--- src/rtl/signed_param_divider_pkg.sv ---
// Shared types for the signed sequential divider: FSM state encoding and
// the iteration-counter width helper.
package signed_param_divider_pkg;

   typedef enum logic [2:0] {
      IDLE,
      PREP,
      ITER,
      FIX,
      DONE
   } div_state_t;

   // Counter must hold WIDTH-1; never narrower than one bit.
   function automatic int cnt_w(input int width);
      return (width < 2) ? 1 : $clog2(width);
   endfunction

endpackage

--- src/rtl/signed_param_divider_if.sv ---
// START/DONE handshake and operand/result bus between the calc controller
// (master) and the signed divider (slave).
interface signed_param_divider_if #(
   parameter int WIDTH = 8
);
   logic                      START;
   logic signed [2*WIDTH-1:0] Dividend;
   logic signed [WIDTH-1:0]   Divisor;
   logic signed [WIDTH-1:0]   Quotient;
   logic signed [WIDTH-1:0]   Remainder;
   logic                      BUSY;
   logic                      DONE;
   logic                      DIV0;
   logic                      OVF;

   modport master (
      output START, Dividend, Divisor,
      input  Quotient, Remainder, BUSY, DONE, DIV0, OVF
   );

   modport slave (
      input  START, Dividend, Divisor,
      output Quotient, Remainder, BUSY, DONE, DIV0, OVF
   );
endinterface

--- src/rtl/signed_param_divider_sub_step.sv ---
// One restoring shift-subtract step on unsigned magnitudes.
// Relies on i_rem < i_div on entry, so the shifted partial remainder is
// below 2*i_div and the sign of the (WIDTH+1)-bit trial is exact.
module signed_param_divider_sub_step #(
   parameter int WIDTH = 8
) (
   input  logic [WIDTH-1:0] i_rem,
   input  logic [WIDTH-1:0] i_quo,
   input  logic [WIDTH-1:0] i_div,
   output logic [WIDTH-1:0] o_rem,
   output logic [WIDTH-1:0] o_quo
);
   logic [WIDTH:0] w_shift;
   logic [WIDTH:0] w_trial;

   // Shift in next dividend bit, trial-subtract, keep or restore.
   always_comb begin
      w_shift = {i_rem, i_quo[WIDTH-1]};
      w_trial = w_shift - {1'b0, i_div};
      if (!w_trial[WIDTH]) begin
         o_rem = w_trial[WIDTH-1:0];
         o_quo = {i_quo[WIDTH-2:0], 1'b1};
      end else begin
         o_rem = w_shift[WIDTH-1:0];
         o_quo = {i_quo[WIDTH-2:0], 1'b0};
      end
   end
endmodule

--- src/rtl/signed_param_divider.sv ---
// Signed sequential divider: 2W-bit dividend / W-bit divisor, one quotient
// bit per clock, with divide-by-zero and overflow detection.
// Optional build macro DIV_SATURATE_EN: error results saturate instead of
// reading zero.
module signed_param_divider
   import signed_param_divider_pkg::*;
#(
   parameter int WIDTH = 8
) (
   input logic                  CLOCK,
   input logic                  RESET_N,
   signed_param_divider_if.slave bus
);
   localparam int W2 = 2 * WIDTH;
   localparam int CW = cnt_w(WIDTH);
   localparam logic [WIDTH-1:0] Q_NEG_LIM = {1'b1, {(WIDTH-1){1'b0}}};

   function automatic logic [W2-1:0] neg_wide(input logic [W2-1:0] x);
      return ~x + W2'(1);
   endfunction

   function automatic logic [WIDTH-1:0] neg_narrow(input logic [WIDTH-1:0] x);
      return ~x + WIDTH'(1);
   endfunction

`ifdef DIV_SATURATE_EN
   function automatic logic [WIDTH-1:0] sat_quo(input logic neg);
      return neg ? {1'b1, {(WIDTH-1){1'b0}}} : {1'b0, {(WIDTH-1){1'b1}}};
   endfunction
`endif

   div_state_t              r_state;
   logic [CW-1:0]           r_cnt;
   logic signed [W2-1:0]    r_dvd;
   logic signed [WIDTH-1:0] r_dvs;
   logic                    r_sd, r_sv;
   logic [WIDTH-1:0]        r_rem, r_quo, r_dmag;
   logic                    r_div0, r_ovf, r_fix_wait;
   logic signed [WIDTH-1:0] r_o_quo, r_o_rem;
   logic                    r_busy, r_done, r_o_div0, r_o_ovf;

   logic [W2-1:0]           w_dvd_mag;
   logic [WIDTH-1:0]        w_dvs_mag;
   logic                    w_div0, w_pre_ovf;
   logic [WIDTH-1:0]        w_rem_nx, w_quo_nx;
   logic                    w_qneg, w_rng_ovf, w_fin_ovf;
   logic [WIDTH-1:0]        w_fin_quo, w_fin_rem;

   // Operand magnitudes and early error detection from the latched operands.
   always_comb begin
      w_dvd_mag = r_sd ? neg_wide(r_dvd) : r_dvd;
      w_dvs_mag = r_sv ? neg_narrow(r_dvs) : r_dvs;
      w_div0    = (r_dvs == '0);
      w_pre_ovf = (w_dvd_mag[W2-1:WIDTH] >= w_dvs_mag);
   end

   signed_param_divider_sub_step #(.WIDTH(WIDTH)) u_step (
      .i_rem (r_rem),
      .i_quo (r_quo),
      .i_div (r_dmag),
      .o_rem (w_rem_nx),
      .o_quo (w_quo_nx)
   );

   // Sign restoration, signed range check and error-result selection.
   always_comb begin
      w_qneg    = r_sd ^ r_sv;
      w_rng_ovf = w_qneg ? (r_quo > Q_NEG_LIM) : r_quo[WIDTH-1];
      w_fin_ovf = !r_div0 && (r_ovf || w_rng_ovf);
      w_fin_quo = '0;
      w_fin_rem = '0;
      if (r_div0) begin
`ifdef DIV_SATURATE_EN
         w_fin_quo = sat_quo(r_sd);
`endif
      end else if (w_fin_ovf) begin
`ifdef DIV_SATURATE_EN
         w_fin_quo = sat_quo(w_qneg);
`endif
      end else begin
         w_fin_quo = w_qneg ? neg_narrow(r_quo) : r_quo;
         w_fin_rem = r_sd ? neg_narrow(r_rem) : r_rem;
      end
   end

   // Control FSM with registered results; reset aborts any operation.
   always_ff @(posedge CLOCK or negedge RESET_N) begin
      if (!RESET_N) begin
         r_state    <= IDLE;
         r_cnt      <= '0;
         r_dvd      <= '0;
         r_dvs      <= '0;
         r_sd       <= 1'b0;
         r_sv       <= 1'b0;
         r_rem      <= '0;
         r_quo      <= '0;
         r_dmag     <= '0;
         r_div0     <= 1'b0;
         r_ovf      <= 1'b0;
         r_fix_wait <= 1'b0;
         r_o_quo    <= '0;
         r_o_rem    <= '0;
         r_busy     <= 1'b0;
         r_done     <= 1'b0;
         r_o_div0   <= 1'b0;
         r_o_ovf    <= 1'b0;
      end else begin
         case (r_state)
            IDLE: begin
               if (bus.START) begin
                  r_dvd      <= bus.Dividend;
                  r_dvs      <= bus.Divisor;
                  r_sd       <= bus.Dividend[W2-1];
                  r_sv       <= bus.Divisor[WIDTH-1];
                  r_busy     <= 1'b1;
                  r_o_div0   <= 1'b0;
                  r_o_ovf    <= 1'b0;
                  r_fix_wait <= 1'b0;
                  r_state    <= PREP;
               end
            end
            PREP: begin
               r_rem  <= w_dvd_mag[W2-1:WIDTH];
               r_quo  <= w_dvd_mag[WIDTH-1:0];
               r_dmag <= w_dvs_mag;
               r_div0 <= w_div0;
               r_ovf  <= !w_div0 && w_pre_ovf;
               r_cnt  <= CW'(WIDTH - 1);
               r_state <= (w_div0 || w_pre_ovf) ? FIX : ITER;
            end
            ITER: begin
               r_rem <= w_rem_nx;
               r_quo <= w_quo_nx;
               if (r_cnt == '0) r_state <= FIX;
               else             r_cnt   <= r_cnt - CW'(1);
            end
            FIX: begin
               // Error path lingers one extra cycle so its latency is fixed at three edges.
               if ((r_div0 || r_ovf) && !r_fix_wait) begin
                  r_fix_wait <= 1'b1;
               end else begin
                  r_o_quo  <= w_fin_quo;
                  r_o_rem  <= w_fin_rem;
                  r_o_div0 <= r_div0;
                  r_o_ovf  <= w_fin_ovf;
                  r_done   <= 1'b1;
                  r_state  <= DONE;
               end
            end
            DONE: begin
               r_done  <= 1'b0;
               r_busy  <= 1'b0;
               r_state <= IDLE;
            end
            default: r_state <= IDLE;
         endcase
      end
   end

   assign bus.Quotient  = r_o_quo;
   assign bus.Remainder = r_o_rem;
   assign bus.BUSY      = r_busy;
   assign bus.DONE      = r_done;
   assign bus.DIV0      = r_o_div0;
   assign bus.OVF       = r_o_ovf;

endmodule

--- src/flat_wrapper.sv ---
// flat-port wrapper written by rule: the top's interface ports become plain ports
module signed_param_divider_flat import signed_param_divider_pkg::*;
#(
   parameter int WIDTH = 8
)
  (CLOCK, RESET_N, bus_START, bus_Dividend, bus_Divisor, bus_Quotient, bus_Remainder, bus_BUSY, bus_DONE, bus_DIV0, bus_OVF);
  signed_param_divider_if #(.WIDTH(WIDTH)) bus_i ();
  input logic CLOCK;
  input logic RESET_N;
  input wire logic [$bits(bus_i.START)-1:0] bus_START;
  input wire logic [$bits(bus_i.Dividend)-1:0] bus_Dividend;
  input wire logic [$bits(bus_i.Divisor)-1:0] bus_Divisor;
  output wire logic [$bits(bus_i.Quotient)-1:0] bus_Quotient;
  output wire logic [$bits(bus_i.Remainder)-1:0] bus_Remainder;
  output wire logic [$bits(bus_i.BUSY)-1:0] bus_BUSY;
  output wire logic [$bits(bus_i.DONE)-1:0] bus_DONE;
  output wire logic [$bits(bus_i.DIV0)-1:0] bus_DIV0;
  output wire logic [$bits(bus_i.OVF)-1:0] bus_OVF;
  assign bus_i.START = bus_START;
  assign bus_i.Dividend = bus_Dividend;
  assign bus_i.Divisor = bus_Divisor;
  assign bus_Quotient = bus_i.Quotient;
  assign bus_Remainder = bus_i.Remainder;
  assign bus_BUSY = bus_i.BUSY;
  assign bus_DONE = bus_i.DONE;
  assign bus_DIV0 = bus_i.DIV0;
  assign bus_OVF = bus_i.OVF;
  signed_param_divider #(.WIDTH(WIDTH)) u_core (.CLOCK(CLOCK), .RESET_N(RESET_N), .bus(bus_i));
endmodule
--- config.mk ---
export PLATFORM = asap7
export DESIGN_NAME = signed_param_divider_flat
export DESIGN_NICKNAME = d
export VERILOG_FILES = /design/src/rtl/signed_param_divider_pkg.sv /design/src/rtl/signed_param_divider_if.sv /design/src/rtl/signed_param_divider_sub_step.sv /design/src/rtl/signed_param_divider.sv /design/src/flat_wrapper.sv
export SDC_FILE = /design/constraint.sdc
export NUM_CORES = 1
export LEC_CHECK = 0
export BUFFER_PORTS_ARGS = -buffer_cell BUFx3_ASAP7_75t_R
export CAP_MARGIN = 40
export CELL_PAD_IN_SITES_DETAIL_PLACEMENT = 1
export CELL_PAD_IN_SITES_GLOBAL_PLACEMENT = 2
export CORE_MARGIN = 1
export CORE_UTILIZATION = 37
export CORNER = BC
export DETAILED_ROUTE_END_ITERATION = 8
export GPL_TIMING_DRIVEN = 0
export PLACE_DENSITY = 0.78
export SYNTH_ARGS = -nofsm -noshare
export SYNTH_HDL_FRONTEND = slang
export SYNTH_SLANG_ARGS = --single-unit
--- constraint.sdc ---
# times in ps, capacitances in fF
create_clock -name CLOCK -period 350 [get_ports CLOCK]
set_input_delay 70 -clock CLOCK [delete_from_list [all_inputs] [get_ports CLOCK]]
set_output_delay 70 -clock CLOCK [all_outputs]
set_load 2 [all_outputs]
==> reports/qor.yml, run 1 <==
place_congestion: 0.557
grt_pass1_wl_um: 2190
drc: 0
worst_setup_path_end_kind: "flop"
status: "completed"
power.internal_uw: 1700
grt_pass1_vias: 4411
fin_cells: 697
cts.path.max_buffers: 2
dr.first_iter.drc_count: 90
yosys_warnings: 1
diodes: 0
p_leak_uw: 0.0413
cp-start-kind: "flop"
clockPowerShare: 0.097
timing.hold.worst.class: "input pin to asynchronous set/reset pin"
die_y_um: 15.5
path_class: "flop to flop"
p_total_uw: 2820
seq_area_frac_synth: 0.433
final_nets: 625
avgSynthCellArea_sq_um: 0.147
critPathMaxStageDelay_ps: 44
cts-root-buf: "BUFx4"
grt_usage: 0.0713
cp_max_fo: 10
synthSimpleGateAreaFrac: 0.161
start_util: 0.379
swShare: 0.397
fillers: 1154
synth_comb_area_leader: "compound AO/OA/AOI/OAI gates"
synth_fa_ha_area_frac: 0.0277
multiInputGateArea_sq_um: 33.6
crit_family: "adder cells"
power_frac_seq: 0.261
rsz0062_at_grt: "false"
cts_tree: "done"
async_flop_share: 1.00
cp_common_cell: "MAJx2"
port_buffers: 46
max_freq_mhz: 2950
dpl-instance-area_sq_um: 77.9
post-route-period-util: 0.970
combPwrFrac: 0.642
synth_seq_cells: 77
viasPerCell: 6.44
fin_worst_skew_ps: 3.78
seqCellArea_sq_um: 29.2
syn2layout_area_growth_pct: 19.4
htree_levels: 3
syn_inst: 458
critPathRequiredTime_ps: 383
drt-total-wl_um: 1350
slew_headroom: 0.771
cts_buffers: 9
synth_compound_area_frac: 0.202
setup_tns_ps: 0
timing_hold_violations_final: 0
worst_ep_arrival_time_ps: 373
finalInstanceArea_sq_um: 80.4
min_period_ps: 339
p_sw_uw: 1120
clock-sinks: 77
vias: 4489
crit_path_top_delay_cell: "DFFASRHQNx1"
insertion_delay_ps: 48
post-dp-hpwl_um: 1060
grt_max_degree: 52
core_sq_um: 178
drtAntennaViolNets: 0
setup_viol: 0
tightest_slew_ps: 73.4
fin_util: 0.452
vdd.ir_drop.worst_mv: 6.73
drt_pass1_iterations: 4
syn_area_sq_um: 67.3
grt-ovfl-total: 0
dieArea_sq_um: 240
boundaryPins: 47
max_cap_viol_count: 0
wire_per_inst_um: 1.94
dp_cells: 679
drive_gt1_frac: 0.331
path_buf_inv: 4
dieWidth_um: 15.5
ys.flop_type: "DFFASRHQNx1"
p_per_area_nw_per_um2: 35100
ys_types: 39
slew_violations: 0
yosys.area_share.xor_xnor: 0.108
cts.clk_slew.worst_paths_ps: 19
fp-row-count: 49
path_cells: "INVx2 -> AND2x4 -> FAx1 -> INVx1 -> FAx1 -> INVx1 -> FAx1 -> MAJx2 -> MAJx2 -> MAJx2 -> MAJx2 -> XNOR2x2 -> BUFx6f -> AND2x2 -> XNOR2x2 -> AOI21x1"
[routing by layer]
metal,share of wire,track usage,wire (um)
M2,0.42,0.164,562
M3,0.50,0.144,670
M4,0.064,0.0193,86
M5,0.022,0.0207,30
M6,0,0,0
M7,0,0,0
[sequential cells by signal, summed over array words and instances, names as in the netlist, 7 cells and up]
register              flops
u_core.bus.Remainder      8
u_core.r_dvs              7
u_core.r_dmag             8
u_core.bus.Quotient       8
u_core.r_rem              8
u_core.r_quo              8
u_core.r_dvd             15
[per-stage QoR]
step	hold slack, ps	worst slack, ps
4_1_cts	25.5	0.946
2_1_floorplan	36.9	8.10
3_5_place_dp	38.5	-12.3
5_1_grt	21.7	1.20
3_3_place_gp	38.3	-10.1
6_report	23.4	10.6
[what timing repair did]
action                                  in CTS  in global routing
gates cloned                                 0                  0
setup buffers                                2                  0
endpoints found under the setup margin       6                  3
pin swaps                                    0                  1
hold buffers                                 0                  0
gates resized for setup                      0                  4
[cell families (layout without fill, tap and decap cells)]
logic type | count (synthesis) | after routing
and+or+nand+nor | 119 | 119
buffers and inverters | 81 | 146
AOI/OAI and AO/OA | 123 | 123
adders and majority gates | 12 | 12
xor gates and xnor gates | 45 | 45
DFF | 77 | 77
other | 1 | 77
[worst register-to-register path, delay by kind of cell, from the launching register on]
kind                       cells  stage delay [ps]
adders and majority gates      7              134
buffers and inverters          4               58
xor gates and xnor gates       2               49
DFF                            1               44
and+or+nand+nor                2               32
AOI/OAI and AO/OA              1                8
[layout make-up]
class	instances	area share
sequential	77	0.363
timing repair buffer	49	0.0562
multi-input combinational	299	0.418
clock buffer	15	0.0267
buffer	29	0.0285
clock inverter	1	0.000907
inverter	52	0.0288
tap	98	0.0355
tie	77	0.0419
[final timing paths]
kind | slack, ps | to | start | cells past startpoint
max | 11 | u_core.r_rem[7] | u_core.r_dmag[0] | 16
min | 23 | u_core.bus.Quotient[3] | RESET_N | 1
max reg2reg | 11 | u_core.r_rem[7] | u_core.r_dmag[0] | 16
min reg2reg | 38 | u_core.bus.Quotient[5] | u_core.bus.Quotient[5] | 1
max in group asynchronous | 266 | u_core.r_sd | RESET_N | 2
min in group CLOCK | 31 | u_core.r_dvd[8] | bus_Dividend[8] | 2
[synth_stat cells (all sizes together), types with 3 or more instances]
cell | instances | area [sq um]
AND2 | 12 | 1.05
AND3 | 23 | 2.01
AND4 | 8 | 0.846
AO21 | 61 | 5.37
AO32 | 3 | 0.350
AOI21 | 6 | 0.700
BUF | 29 | 2.23
DFFASRHQN | 77 | 29.2
FA | 4 | 0.816
INV | 52 | 2.30
MAJ | 8 | 1.05
NAND2 | 12 | 1.05
NOR2 | 41 | 3.59
OA21 | 12 | 1.22
OA211 | 5 | 0.583
OAI21 | 3 | 0.350
OAI22 | 24 | 3.50
OR2 | 12 | 1.05
OR3 | 5 | 0.437
OR4 | 4 | 0.408
XNOR2 | 31 | 4.99
XOR2 | 14 | 2.27
[power groups by stage]
stage                     logic [uW]  clock network, uW  registers, uW
after floorplan                 1570                  0            729
after global placement          1770                  0            753
after detailed placement        1790                  0            756
after CTS                       1810                279            739
after global routing            1890                289            752
final                           1810                275            737
[layout by cell type, fill, tap and decap left out, drive strengths merged, types with 8 or more instances in the layout]
cell type  instances
AND2              12
AND3              23
AND4               8
AO21              61
BUF               93
DFFASRHQN         77
INV               53
MAJ                8
NAND2             12
NOR2              41
OA21              12
OAI22             24
OR2               12
TIEHI             77
XNOR2             31
XOR2              14
Note: power is estimated with default switching activity, not from simulation.
==> inputs of run 2 (changes only) <==
--- a/config.mk
+++ b/config.mk
@@ -5,8 +5,8 @@
 export SDC_FILE = /design/constraint.sdc
 export NUM_CORES = 1
 export LEC_CHECK = 0
+export ABC_AREA = 1
 export BUFFER_PORTS_ARGS = -buffer_cell BUFx3_ASAP7_75t_R
-export CAP_MARGIN = 40
 export CELL_PAD_IN_SITES_DETAIL_PLACEMENT = 1
 export CELL_PAD_IN_SITES_GLOBAL_PLACEMENT = 2
 export CORE_MARGIN = 1
@@ -14,7 +14,7 @@
 export CORNER = BC
 export DETAILED_ROUTE_END_ITERATION = 8
 export GPL_TIMING_DRIVEN = 0
-export PLACE_DENSITY = 0.78
+export PLACE_DENSITY = 0.84
 export SYNTH_ARGS = -nofsm -noshare
 export SYNTH_HDL_FRONTEND = slang
 export SYNTH_SLANG_ARGS = --single-unit
==> reports/qor.yml, run 2 <==
synth_seq_cells: 77  # unchanged
multiInputGateArea_sq_um: 39.0  # +16%
setup_tns_ps: 0  # unchanged
drt_pass1_iterations: 3  # -1
wl_m3_um: 778  # +16%
vias: 4928  # +9.8%
p_leak_uw: 0.0434  # +5.1%
ys.flop_type: "DFFASRHQNx1"
min_period_ps: 336  # -3.78 ps
cts_buffers: 9  # unchanged
finalInstanceArea_sq_um: 86.8  # +8.0%
layout_common_cells: "INVx1, DFFASRHQNx1, TIEHIx1"
core_sq_um: 198  # +11%
cp-start-kind: "flop"
path_class: "flop to flop"
drt-m2-wl_um: 604  # +7.5%
max_cap_viol_count: 0  # unchanged
grt_pass1_wl_um: 2440  # +11%
syn_area_sq_um: 74.1  # +10%
cts_tree: "done"
p_per_area_nw_per_um2: 32500  # -7.6%
slew_headroom: 0.345  # -0.426
max_freq_mhz: 2980  # +1.1%
diodes: 0  # unchanged
seqCellArea_sq_um: 29.2  # unchanged
cts.path.max_buffers: 2  # unchanged
largest-register: "u_core.r_dvd"
postCtsHoldBufs: 0  # unchanged
wire_per_inst_um: 1.89  # -2.2%
slew_violations: 0  # unchanged
dieArea_sq_um: 261  # +8.8%
final_common_cell: "INVx1"
start_util: 0.375  # -0.00391
viasPerCell: 6.23  # -3.3%
fillers: 1308  # +13%
timing_hold_violations_final: 0  # unchanged
dp_slack_ps: 3.68  # +15.9 ps
grt-ovfl-total: 0  # unchanged
drtAntennaViolNets: 0  # unchanged
fin_worst_skew_ps: 3.02  # -0.760 ps
grt_usage: 0.0728  # +0.00150
vdd.ir_drop.worst_mv: 6.36  # -5.6%
yosys_warnings: 1  # unchanged
drt-total-wl_um: 1500  # +11%
die_y_um: 16.2  # +4.3%
fin_util: 0.439  # -0.0133
post-route-period-util: 0.959  # -0.0108
synth_largest_area_cell: "DFFASRHQNx1"
cts.clk_slew.worst_paths_ps: 19  # about the same
yosys-top-cells-area: "DFFASRHQNx1, AO21x1, XOR2x2, INVx1, NOR2x1"
critPathRequiredTime_ps: 384  # about the same
timing.hold.worst.class: "input pin to flop"
setup_viol: 0  # unchanged
avgSynthCellArea_sq_um: 0.136  # -7.8%
dpl-instance-area_sq_um: 84.5  # +8.5%
dr.first_iter.drc_count: 71  # -21%
wl_m4_um: 75  # -13%
fp-row-count: 52  # +6.1%
status: "completed"
worst_ep_arrival_time_ps: 370  # -3 ps
drc: 0  # unchanged
tightest_slew_ps: 210  # +136 ps
largest_reg_flops: 15  # unchanged
final_nets: 713  # +14%
fin_ws_ps: 14.3  # +3.78 ps
grt_max_degree: 78  # +50%
p_total_uw: 2820  # -0.22%
insertion_delay_ps: 48  # about the same
cts-root-buf: "BUFx4"
boundaryPins: 47  # unchanged
place_congestion: 0.541  # -3.0%
worst_setup_path_end_kind: "flop"
grt_pass1_vias: 4960  # +12%
yosysTopAreaCellShare: 0.394  # -0.0397
clock-sinks: 77  # unchanged
async_flop_share: 1.00  # unchanged
seq_area_frac_synth: 0.394  # -0.0397
synthTopCellsByCount: "INVx1, DFFASRHQNx1, AO21x1, NOR2x1, NAND2x1"
cp_max_fo: 10  # unchanged
syn2layout_area_growth_pct: 17.1
post-dp-hpwl_um: 1210  # +14%
syn_inst: 547  # +19%
port_buffers: 46  # unchanged
ys_types: 41  # +5.1%
htree_levels: 3  # unchanged
drive_gt1_frac: 0.253  # -0.0773
rsz0062_at_grt: "false"
synth_most_common_cell: "INVx1"
dieWidth_um: 16.2  # +4.3%
run 2: cell types whose count changed in the layout (fill, tap and decap cells not counted), sizes merged, moves of 10 or more:
cell   delta
INV      +45
XOR2     +17
XNOR2    -27
BUF      -12
OR2      -10
AO22     +18
OAI21    +15
NAND2    +33
OAI22    -23
AOI21    +18
AOI22    +11
run 2: what timing repair did:
item | 4_1_cts | 5_1_grt
setup buffers | 0 | 2
gates resized for setup | 2 | 0
endpoints found under the setup margin | 3 | 7
cloned | 0 | 0
run 2: cell type report:
cell class | instances | area share
clock buffers | 13 | 0.0207
multi-input cells | 354 | 0.449
tie cells | 77 | 0.0388
plain buffers | 20 | 0.0193
well taps | 104 | 0.0349
clock inverters | 3 | 0.00319
inverters | 95 | 0.0494
flip-flops and latches | 77 | 0.336
repair buffers | 48 | 0.0484
run 2: through the flow:
stage / std cells / hold slack [ps]
5_1_grt: 791 / 28.2
4_1_cts: 789 / 29.3
3_3_place_gp: 773 / 37.4
3_5_place_dp: 773 / 38.3
2_1_floorplan: 623 / 36.0
6_report: 791 / 31.5
run 2: critical path: stages (launching register included):
cell         delay [ps]
DFFASRHQNx1          50
INVx2                13
NOR2x1               14
FAx1                 19
INVx1                14
FAx1                 17
INVx1                14
FAx1                 21
INVx1                15
AOI22x1              12
AO21x1               18
AO21x1               16
OAI21x1               9
XOR2x2               29
BUFx6f               18
OA21x2               18
OAI21x1               8
AOI22x1              12
run 2: power by group:
group          internal [uW]  total [uW]  switching (uW)
Combinational            862        1860            1000
Clock                    137         262             125
Sequential               535         692             157
Total                   1530        2820            1280
run 2: cell families after synthesis:
kind of cell / after synthesis / share of synthesized area
AND/OR/NAND/NOR: 162 / 0.210
AO/OA/AOI/OAI: 152 / 0.227
buffers and inverters: 115 / 0.0800
flip-flops: 77 / 0.394
XOR/XNOR: 35 / 0.0761
adder cells (fa/ha/maj): 5 / 0.0128
other: 1 / 0.000590
run 2: routing by layer:
layer,track usage,share of wire,up-vias
M5,0.0226,0.026,0
M3,0.156,0.52,137
M1,-,-,1962
M7,0,0,-
M6,0,0,0
M4,0.0149,0.050,36
M2,0.159,0.40,2793
run 2: final timing paths:
kind	startpoint	end	slack, ps	cells after the start
worst max register to register	u_core.r_quo[7]	u_core.r_rem[0]	14	17
worst max-delay path	u_core.r_quo[7]	u_core.r_rem[0]	14	17
worst min-delay path	bus_Dividend[7]	u_core.r_dvd[7]	31	2
max in group asynchronous	RESET_N	u_core.r_quo[0]	250	1
worst min register to register	u_core.r_fix_wait	u_core.r_fix_wait	38	1
min in group asynchronous	RESET_N	u_core.r_sv	45	1
==> inputs of run 3 (changes only) <==
--- a/config.mk
+++ b/config.mk
@@ -6,6 +6,7 @@
 export NUM_CORES = 1
 export LEC_CHECK = 0
 export ABC_AREA = 1
+export ABC_CLOCK_PERIOD_IN_PS = 350
 export BUFFER_PORTS_ARGS = -buffer_cell BUFx3_ASAP7_75t_R
 export CELL_PAD_IN_SITES_DETAIL_PLACEMENT = 1
 export CELL_PAD_IN_SITES_GLOBAL_PLACEMENT = 2
@@ -15,6 +16,7 @@
 export DETAILED_ROUTE_END_ITERATION = 8
 export GPL_TIMING_DRIVEN = 0
 export PLACE_DENSITY = 0.84
+export REMOVE_ABC_BUFFERS = 1
 export SYNTH_ARGS = -nofsm -noshare
 export SYNTH_HDL_FRONTEND = slang
 export SYNTH_SLANG_ARGS = --single-unit
==> reports/qor.yml, run 3 (same netlist as run 2, synthesis figures left out) <==
combPwrFrac: 0.660  # about the same
cp_max_fo: 6  # -4
worst_ep_arrival_time_ps: 371  # about the same
final_common_cell: "INVx1"
grt_pass1_wl_um: 2400  # -1.7%
drt-total-wl_um: 1460  # -2.8%
drive_gt1_frac: 0.240  # -0.0133
p_leak_uw: 0.0427  # -1.7%
fin_util: 0.434  # -0.00450
finalInstanceArea_sq_um: 85.9  # -1.0%
setup_viol: 0  # unchanged
multiInputGateArea_sq_um: 39.2  # +0.60%
clock-sinks: 77  # unchanged
seqCellArea_sq_um: 29.2  # unchanged
grt_pass1_vias: 4973  # +0.26%
fillers: 1270  # -2.9%
cp-start-kind: "flop"
wire_per_inst_um: 1.87  # -1.3%
final_nets: 701  # -1.7%
place_congestion: 0.528  # -2.3%
syn2layout_area_growth_pct: 15.9
path_buf_inv: 5  # unchanged
slew_headroom: 0.423  # +0.0776
layout_common_cells: "INVx1, DFFASRHQNx1, TIEHIx1"
fin_worst_skew_ps: 3.26  # +0.236 ps
cts_buffers: 9  # unchanged
dpl-instance-area_sq_um: 82.8  # -2.0%
max_freq_mhz: 2960  # -0.56%
grt_usage: 0.0709  # -0.00189
clockPowerShare: 0.089  # -0.004
diodes: 0  # unchanged
status: "completed"
p_total_uw: 2830  # +0.45%
max_cap_viol_count: 0  # unchanged
crit_path_top_delay_cell: "DFFASRHQNx1"
core_sq_um: 198  # unchanged
post-route-period-util: 0.964  # +0.00544
vias: 4893  # -0.71%
insertion_delay_ps: 49  # about the same
cts.path.max_buffers: 2  # unchanged
port_buffers: 46  # unchanged
critPathRequiredTime_ps: 383  # about the same
drt_pass1_iterations: 2  # -1
path_class: "flop to flop"
post-dp-hpwl_um: 1120  # -7.5%
htree_levels: 3  # unchanged
grt_max_degree: 78  # unchanged
largest_reg_flops: 15  # unchanged
rsz0062_at_grt: "true"
rrSetupSlack_ps: 12  # -2 ps
boundaryPins: 47  # unchanged
worst_setup_path_end_kind: "flop"
tightest_slew_ps: 185  # -24.8 ps
cts.clk_slew.worst_paths_ps: 18  # about the same
drtAntennaViolNets: 0  # unchanged
cts_tree: "done"
path_cells: "INVx2 -> NOR2x2 -> FAx1 -> INVx1 -> FAx1 -> INVx1 -> FAx1 -> INVx1 -> AOI22x1 -> AO21x1 -> AO21x1 -> OAI21x1 -> XOR2x2 -> BUFx3 -> NAND2x1 -> AO21x1 -> AOI22x1"
grt-ovfl-total: 0  # unchanged
power.internal_uw: 1540  # +0.54%
dp_slack_ps: -22.0  # -25.6 ps
cts-root-buf: "BUFx4"
swShare: 0.455  # -0.000484
vdd.ir_drop.worst_mv: 5.94  # -6.6%
drc: 0  # unchanged
timing_hold_violations_final: 0  # unchanged
postCtsHoldBufs: 0  # unchanged
largest-register: "u_core.r_dvd"
power_frac_seq: 0.252  # +0.006
crit_family: "compound AO/OA/AOI/OAI gates"
dieWidth_um: 16.2  # unchanged
slew_violations: 0  # unchanged
start_util: 0.375  # unchanged
die_y_um: 16.2  # unchanged
p_per_area_nw_per_um2: 33000  # +1.5%
fin_ws_ps: 12.4  # -1.90 ps
dieArea_sq_um: 261  # unchanged
p_sw_uw: 1290  # +0.35%
min_period_ps: 338  # +1.90 ps
viasPerCell: 6.28  # +0.82%
dr.first_iter.drc_count: 115  # +62%
critPathMaxStageDelay_ps: 47  # -3 ps
timing.hold.worst.class: "input pin to flop"
fp-row-count: 52  # unchanged
[run 3: cell count changes in the layout (fill, tap and decap cells not counted), sizes merged]
cell,previous run,this run
XOR2,31,32
INV,98,99
BUF,81,67
[run 3: path summary, 6_finish.rpt]
kind / start / end / cells after the start
max in group asynchronous: RESET_N / u_core.r_sv / 1
min in group asynchronous: RESET_N / u_core.bus.Quotient[3] / 1
max reg2reg: u_core.r_quo[7] / u_core.r_rem[4] / 17
min reg2reg: u_core.r_fix_wait / u_core.r_fix_wait / 1
min: bus_Dividend[10] / u_core.r_dvd[10] / 2
max: u_core.r_quo[7] / u_core.r_rem[4] / 17
[run 3: metal layers]
layer  global-route usage  wire (um)  up-vias
M5                 0.0264         55        0
M6                      0          0        0
M3                  0.144        739      156
M1                      -          -     1936
M2                  0.155        576     2763
M7                      0          0        -
M4                 0.0206         84       38
[run 3: stage by stage]
| step | setup TNS (ps) | hold WS, ps | std cells |
|---|---|---|---|
| floorplan | 0 | 36.0 | 603 |
| global placement | -100 | 37.2 | 753 |
| detailed placement | -122 | 37.9 | 753 |
| CTS | 0 | 29.3 | 775 |
| global route | -2.26 | 27.3 | 779 |
| finish | 0 | 31.0 | 779 |
[run 3: worst reg2reg max path, delay by kind of cell (launching register included)]
kind / cells / stage delay [ps]
buf+inv: 5 / 76
compound gates: 6 / 88
xor+xnor: 1 / 35
flops: 1 / 47
simple gates: 2 / 18
fa+ha+maj: 3 / 59
[run 3: cell type report]
class / count / share of cell area
flip-flops and latches: 77 / 0.340
multi-input cells: 355 / 0.456
tie cells: 77 / 0.0392
inverters: 95 / 0.0501
clock inverters: 4 / 0.00373
well taps: 104 / 0.0353
repair buffers: 55 / 0.0567
clock buffers: 12 / 0.0188
[run 3: repair_timing]
action	4_1_cts	5_1_grt
endpoints found under the setup margin	8	8
resized for setup	2	2
hold endpoints to repair	0	0
gates cloned	1	0
setup buffers	5	4
pin swaps	1	2
[run 3: power by group through the flow]
stage          logic, uW  registers (uW)  clock network (uW)
2_1_floorplan       1570             698                   0
3_3_place_gp        1770             717                   0
3_5_place_dp        1800             722                   0
4_1_cts             1850             714                 255
5_1_grt             1960             726                 266
6_report            1870             712                 251
